## src/rtl/alu_cmd_sequencer_pkg.sv

```systemverilog
// Shared constants for the ALU command sequencer: opcodes, command kinds, FSM encodings.
package alu_cmd_sequencer_pkg;

  localparam logic [3:0] OP_NOP  = 4'd0;
  localparam logic [3:0] OP_LOAD = 4'd1;
  localparam logic [3:0] OP_NOT  = 4'd2;
  localparam logic [3:0] OP_XOR  = 4'd3;
  localparam logic [3:0] OP_OR   = 4'd4;
  localparam logic [3:0] OP_AND  = 4'd5;
  localparam logic [3:0] OP_SUB  = 4'd6;
  localparam logic [3:0] OP_ADD  = 4'd7;
  localparam logic [3:0] OP_MULT = 4'd8;

  localparam logic [1:0] K_OP      = 2'd0;
  localparam logic [1:0] K_PWR_ON  = 2'd1;
  localparam logic [1:0] K_PWR_OFF = 2'd2;
  localparam logic [1:0] K_ALU_RST = 2'd3;

  localparam logic [1:0] S_IDLE  = 2'd0;
  localparam logic [1:0] S_ISSUE = 2'd1;
  localparam logic [1:0] S_GAP   = 2'd2;

  function automatic logic op_legal(input logic [3:0] op);
    return op <= OP_MULT;
  endfunction

endpackage

```

## src/rtl/alu_cmd_sequencer_fifo.sv

```systemverilog
// Synchronous command FIFO with combinational head read-out.
module cmd_fifo #(
  parameter int W     = 14,
  parameter int DEPTH = 4
) (
  input  logic                      clk,
  input  logic                      rst,
  input  logic                      push,
  input  logic                      pop,
  input  logic [W-1:0]              wdata,
  output logic [W-1:0]              rdata,
  output logic                      full,
  output logic                      empty,
  output logic [$clog2(DEPTH):0]    count
);
  localparam int AW = $clog2(DEPTH);
  localparam logic [AW:0] CNT_FULL = (AW+1)'(DEPTH);
  localparam logic [AW:0] CNT_ONE  = (AW+1)'(1);
  localparam logic [AW-1:0] PTR_ONE = AW'(1);

  logic [DEPTH-1:0][W-1:0] mem_q, mem_d;
  logic [AW-1:0]           wr_ptr_q, wr_ptr_d, rd_ptr_q, rd_ptr_d;
  logic [AW:0]             count_q, count_d;
  logic                    do_push, do_pop;

  assign full    = (count_q == CNT_FULL);
  assign empty   = (count_q == '0);
  assign count   = count_q;
  assign rdata   = mem_q[rd_ptr_q];
  // A full FIFO refuses a push even when the head is popped on the same edge.
  assign do_push = push && !full;
  assign do_pop  = pop && !empty;

  always_comb begin
    mem_d    = mem_q;
    wr_ptr_d = wr_ptr_q;
    rd_ptr_d = rd_ptr_q;
    count_d  = count_q;
    if (do_push) begin
      mem_d[wr_ptr_q] = wdata;
      wr_ptr_d        = wr_ptr_q + PTR_ONE;
    end
    if (do_pop) rd_ptr_d = rd_ptr_q + PTR_ONE;
    case ({do_push, do_pop})
      2'b10:   count_d = count_q + CNT_ONE;
      2'b01:   count_d = count_q - CNT_ONE;
      default: count_d = count_q;
    endcase
  end

  always_ff @(posedge clk or negedge rst) begin
    if (!rst) begin
      mem_q    <= '0;
      wr_ptr_q <= '0;
      rd_ptr_q <= '0;
      count_q  <= '0;
    end else begin
      mem_q    <= mem_d;
      wr_ptr_q <= wr_ptr_d;
      rd_ptr_q <= rd_ptr_d;
      count_q  <= count_d;
    end
  end

endmodule

```

## src/rtl/alu_cmd_sequencer.sv

```systemverilog
// Front end for the accumulator ALU: queues host commands, pulses the ALU, returns results.
module alu_cmd_sequencer
  import alu_cmd_sequencer_pkg::*;
#(
  parameter int N     = 8,
  parameter int DEPTH = 4
) (
  input  logic         clk,
  input  logic         rst,
  input  logic         cmd_valid,
  output logic         cmd_ready,
  input  logic [1:0]   cmd_kind,
  input  logic [3:0]   cmd_op,
  input  logic [N-1:0] cmd_data,
  output logic [3:0]   alu_op,
  output logic [N-1:0] alu_in,
  output logic         alu_on,
  output logic         alu_off,
  output logic         alu_rst,
  input  logic [N-1:0] alu_out,
  output logic         res_valid,
  input  logic         res_ready,
  output logic [N-1:0] res_data,
  output logic [3:0]   res_op,
  output logic         res_err,
  output logic         pwr_state,
  output logic         busy
);
  localparam int EW = 2 + 4 + N;

  logic [EW-1:0]          head;
  logic                   full, empty;
  logic [$clog2(DEPTH):0] count;
  logic [1:0]             h_kind;
  logic [3:0]             h_op;
  logic [N-1:0]           h_data;
  logic                   go, issue, cap;

  logic [1:0]   state_q, state_d;
  logic [1:0]   cur_kind_q, cur_kind_d;
  logic [3:0]   cur_op_q, cur_op_d;
  logic [3:0]   alu_op_q, alu_op_d;
  logic [N-1:0] alu_in_q, alu_in_d;
  logic         alu_on_q, alu_on_d, alu_off_q, alu_off_d, alu_rst_q, alu_rst_d;
  logic         pwr_q, pwr_d;
  logic         res_valid_q, res_valid_d, res_err_q, res_err_d;
  logic [N-1:0] res_data_q, res_data_d;
  logic [3:0]   res_op_q, res_op_d;

  cmd_fifo #(.W(EW), .DEPTH(DEPTH)) u_fifo (
    .clk   (clk),
    .rst   (rst),
    .push  (cmd_valid && cmd_ready),
    .pop   (go),
    .wdata ({cmd_kind, cmd_op, cmd_data}),
    .rdata (head),
    .full  (full),
    .empty (empty),
    .count (count)
  );

  assign {h_kind, h_op, h_data} = head;
  assign issue = (state_q == S_ISSUE);
  // ISSUE is never followed directly by ISSUE, which enforces the one-command-per-two-cycles rate.
  assign go    = !empty && (!res_valid_q || res_ready) && !issue;
  assign cap   = issue && (cur_kind_q == K_OP) && (cur_op_q != OP_NOP);

  always_comb begin
    state_d    = go ? S_ISSUE : (issue ? S_GAP : S_IDLE);
    cur_kind_d = go ? h_kind : cur_kind_q;
    cur_op_d   = go ? h_op   : cur_op_q;
    alu_op_d   = OP_NOP;
    alu_in_d   = '0;
    alu_on_d   = 1'b0;
    alu_off_d  = 1'b0;
    alu_rst_d  = 1'b0;
    if (go) begin
      case (h_kind)
        K_OP: if (op_legal(h_op) && pwr_q) begin
          alu_op_d = h_op;
          alu_in_d = h_data;
        end
        K_PWR_ON:  alu_on_d  = 1'b1;
        K_PWR_OFF: alu_off_d = 1'b1;
        default:   alu_rst_d = 1'b1;
      endcase
    end
  end

  always_comb begin
    pwr_d = pwr_q;
    if (issue) begin
      case (cur_kind_q)
        K_PWR_ON, K_ALU_RST: pwr_d = 1'b1;
        K_PWR_OFF:           pwr_d = 1'b0;
        default:             pwr_d = pwr_q;
      endcase
    end
    res_valid_d = res_valid_q;
    res_data_d  = res_data_q;
    res_op_d    = res_op_q;
    res_err_d   = res_err_q;
    if (res_valid_q && res_ready) res_valid_d = 1'b0;
    if (cap) begin
      res_valid_d = 1'b1;
      res_op_d    = cur_op_q;
      res_err_d   = !(op_legal(cur_op_q) && pwr_q);
      res_data_d  = res_err_d ? '0 : alu_out;
    end
  end

  always_ff @(posedge clk or negedge rst) begin
    if (!rst) begin
      state_q     <= S_IDLE;
      cur_kind_q  <= K_OP;
      cur_op_q    <= OP_NOP;
      alu_op_q    <= OP_NOP;
      alu_in_q    <= '0;
      alu_on_q    <= 1'b0;
      alu_off_q   <= 1'b0;
      alu_rst_q   <= 1'b0;
      pwr_q       <= 1'b0;
      res_valid_q <= 1'b0;
      res_data_q  <= '0;
      res_op_q    <= '0;
      res_err_q   <= 1'b0;
    end else begin
      state_q     <= state_d;
      cur_kind_q  <= cur_kind_d;
      cur_op_q    <= cur_op_d;
      alu_op_q    <= alu_op_d;
      alu_in_q    <= alu_in_d;
      alu_on_q    <= alu_on_d;
      alu_off_q   <= alu_off_d;
      alu_rst_q   <= alu_rst_d;
      pwr_q       <= pwr_d;
      res_valid_q <= res_valid_d;
      res_data_q  <= res_data_d;
      res_op_q    <= res_op_d;
      res_err_q   <= res_err_d;
    end
  end

  assign cmd_ready = !full;
  assign busy      = (count != '0) || (state_q != S_IDLE);
  assign alu_op    = alu_op_q;
  assign alu_in    = alu_in_q;
  assign alu_on    = alu_on_q;
  assign alu_off   = alu_off_q;
  assign alu_rst   = alu_rst_q;
  assign pwr_state = pwr_q;
  assign res_valid = res_valid_q;
  assign res_data  = res_data_q;
  assign res_op    = res_op_q;
  assign res_err   = res_err_q;

endmodule

```

## config.mk

```make
export PLATFORM = asap7
export DESIGN_NAME = alu_cmd_sequencer
export DESIGN_NICKNAME = d
export VERILOG_FILES = /design/src/rtl/alu_cmd_sequencer_pkg.sv /design/src/rtl/alu_cmd_sequencer_fifo.sv /design/src/rtl/alu_cmd_sequencer.sv
export SDC_FILE = /design/constraint.sdc
export NUM_CORES = 1
export LEC_CHECK = 0
export ABC_AREA = 1
export BUFFER_PORTS_ARGS = -buffer_cell BUFx2_ASAP7_75t_R
export CORE_MARGIN = 1
export CORE_UTILIZATION = 50
export CORNER = TC
export CTS_CLUSTER_DIAMETER = 15
export DETAILED_ROUTE_END_ITERATION = 16
export GPL_TIMING_DRIVEN = 0
export PLACE_DENSITY = 0.75
export SLEW_MARGIN = 20
export SYNTH_ARGS = -nofsm -noshare
export SYNTH_HDL_FRONTEND = slang
export SYNTH_SLANG_ARGS = --single-unit
```

## constraint.sdc

```tcl
# times in ps, capacitances in fF
create_clock -name clk -period 630 [get_ports clk]
set_input_delay 31.5 -clock clk [delete_from_list [all_inputs] [get_ports clk]]
set_output_delay 31.5 -clock clk [all_outputs]
set_load 3 [all_outputs]
```

==> impl_metrics.py <==
metrics = {
    "clocking": {
        "clkLatencyLatePin_ps": 66,
        "cts_buffers": 9,
        "root_buffer": "BUFx4",
        "clk_pin_slew_ps": 29,
        "cts_tree": "built",
        "post-cts-setup-buffer-count": 0,
        "clk_path_buf_depth": 2,
        "post_cts_resized": 0,
        "cts_sinks": 101,
        "h-tree-depth": 3,
    },
    "setup_path": {
        "cp-startpoint": "u_fifo.count[0]$_DFFE_PN0P_",
        "cp.required_ps": 677,
        "rrSetupSlack_ps": 328,
        "reg2reg_depth": 9,
        "critical_path_class": "reg2reg",
        "critical_path.endpoint": "u_fifo.mem_q[44]$_DFFE_PN0P_",
        "start_kind": "flip-flop",
        "worstPathArrival_ps": 349,
        "timing.rr.end": "u_fifo.mem_q[44]$_DFFE_PN0P_",
        "endpoint_kind": "flip-flop",
        "crit_fanout": 10,
        "r2r_start": "u_fifo.count[0]$_DFFE_PN0P_",
    },
    "hold_path": {
        "worstHoldStart": "cmd_kind[1]",
        "hold_class": "in2reg",
    },
    "floorplanning": {
        "core_sq_um": 151,
        "io_pins": 58,
        "die_height_um": 14.5,
        "start_util": 0.516,
        "dieArea_sq_um": 210,
        "row_count": 45,
        "die_w_um": 14.5,
    },
    "synth": {
        "synthTopCellsByArea": "DFFASRHQNx1 (49%), OAI21x1 (10%), NAND2x1 (6.1%)",
        "netlist_area_sq_um": 77.9,
        "ys_warn_count": 1,
        "ys_seq_area_frac": 0.492,
        "ys_ff_latch": 101,
        "syn_inst": 512,
        "synth_area_leader_cell": "DFFASRHQNx1",
        "synth_top_area_frac": 0.492,
        "ys_types": 28,
        "avgSynthCellArea_sq_um": 0.152,
    },
    "placed_design": {
        "globalplace.congestion": 0.565,
        "dp_hpwl_um": 1010,
        "portBuffers": 57,
    },
    "timing": {
        "hold_viol": 0,
        "fin_crit_ps": 302,
        "fmax_mhz": 3310,
        "rsz0062_at_grt": "false",
        "finalSetupViolations": 0,
        "fin_tns_setup_ps": 0,
        "slew_headroom": 0.732,
        "worst_slew_pin_slew_ps": 85.8,
        "holdWs_ps": 3.88,
        "finalMaxSlewViolations": 0,
        "clock-skew-final_ps": 4.88,
        "finalCritPeriodShare": 0.480,
    },
    "global_route": {
        "grt_max_degree": 50,
        "overflow": 0,
        "track_usage": 0.0879,
        "grt_pass1_vias": 4745,
        "grt_pass1_wl_um": 2340,
    },
    "route": {
        "ant_nets": 0,
        "post_drt_wl_per_cell_um": 1.75,
        "dr.pass1.iters": 4,
        "routed_wl_um": 1420,
        "drtIter0Drc": 80,
        "drc_errors": 0,
        "vias": 4975,
        "vias_per_cell": 6.12,
    },
    "cells_and_area": {
        "fillers": 766,
        "drive_gt1_frac": 0.261,
        "multi_input_area_sq_um": 31.5,
        "final_nets": 744,
        "antennaDiodeCount": 0,
        "syn_to_final_growth_pct": 21.2,
        "final_cell_mix": "DFFASRHQNx1 (101), TIEHIx1 (101), BUFx2 (99)",
        "register_area_sq_um": 38.3,
    },
    "outcome": {
        "status": "finished clean",
    },
    "job": {
        "maxCapViolCount": 0,
    },
    "power": {
        "leakage_nw": 61.4,
        "p_per_area_mw_per_mm2": 11400,
        "peakVddDrop_v": 0.00326,
    },
}
## critical path: stages (launching register included)
cell         delay, ps
DFFASRHQNx1         80
AND2x4              34
NAND2x2             14
NAND2x2             21
INVx4               15
NAND2x2             13
NOR2x2              37
BUFx12f             35
NAND2x2             12
OAI21x1              8
## worst min-delay path by stage
stage	endpoint	cells after the start
final	u_fifo.mem_q[41]$_DFFE_PN0P_	4
after detailed placement	res_data[2]$_DFFE_PN0P_	1
after floorplan	alu_in[0]$_DFF_PN0_	0
after global placement	res_data[5]$_DFFE_PN0P_	3
after global routing	u_fifo.mem_q[45]$_DFFE_PN0P_	4
after CTS	u_fifo.mem_q[41]$_DFFE_PN0P_	4
## Yosys cell counts, drive strengths merged
| library cell | number |
|---|---|
| DFFASRHQN | 101 |
| INV | 96 |
| OAI21 | 69 |
| NAND2 | 65 |
| NOR2 | 57 |
| AO21 | 26 |
| BUF | 25 |
| OAI22 | 18 |
| AND2 | 13 |
| NAND3 | 13 |
| OA21 | 7 |
| AOI21 | 5 |
| XOR2 | 5 |
| AND3 | 4 |
| OR3 | 4 |
| NOR3 | 2 |
| OA22 | 1 |
| TIEHI | 1 |
## power breakdown
group	leakage [nW]	internal, W	switching (W)
combinational	42.2	0.000240	0.000359
clock	2.50	0.0000551	0.0000600
sequential	16.7	0.000302	0.0000597
## final cells by class
class | count | share of cell area
repair buffers | 95 | 0.0802
flip-flops and latches | 101 | 0.406
clock buffers | 15 | 0.0196
inverters | 96 | 0.0460
tie cells | 101 | 0.0468
well taps | 90 | 0.0278
clock inverters | 1 | 0.00108
plain buffers | 25 | 0.0388
multi-input cells | 289 | 0.334
## cells by family (layout without fill, tap and decap cells)
family | after synthesis | count (layout) | share of synthesized area
other | 1 | 101 | 0.000562
buffers and inverters | 121 | 232 | 0.103
flip-flops | 101 | 101 | 0.492
AO/OA/AOI/OAI | 126 | 126 | 0.185
XOR/XNOR | 5 | 5 | 0.0103
AND/OR/NAND/NOR | 158 | 158 | 0.210
## metrics by stage
stage,setup WS [ps],cells,power [W],utilization,cell area [sq um]
2_1_floorplan,353,612,0.000870,-,82.2
3_3_place_gp,338,759,0.000951,0.590,89.0
3_5_place_dp,333,761,0.000963,0.595,89.8
4_1_cts,332,811,0.00108,0.624,94.2
5_1_grt,317,813,0.00112,0.625,94.4
6_report,328,813,0.00108,0.625,94.4
## registers in the layout, summed over array words and instances, names as in the netlist
name             count
res_data             8
u_fifo.rd_ptr_q      2
u_fifo.count         3
res_valid            1
res_op               4
alu_on               1
alu_in               8
u_fifo.wr_ptr_q      2
cur_kind_q           2
pwr_state            1
alu_rst              1
alu_op               4
u_fifo.mem_q        56
alu_off              1
cur_op_q             4
res_err              1
state_q              2
## timing repair
| action | 4_1_cts | 5_1_grt |
|---|---|---|
| hold endpoints to repair | 80 | 2 |
| endpoints found under the setup margin | 0 | 0 |
| hold buffers | 34 | 2 |
## per-layer routing
metal / up-vias / wire length (um) / GRT usage
M1: 1896 / - / -
M2: 2766 / 533 / 0.198
M3: 280 / 721 / 0.182
M4: 33 / 127 / 0.0211
M5: 0 / 36 / 0.0273
M6: 0 / 0 / 0
M7: - / 0 / 0
Power figures use the tool's default switching activity.
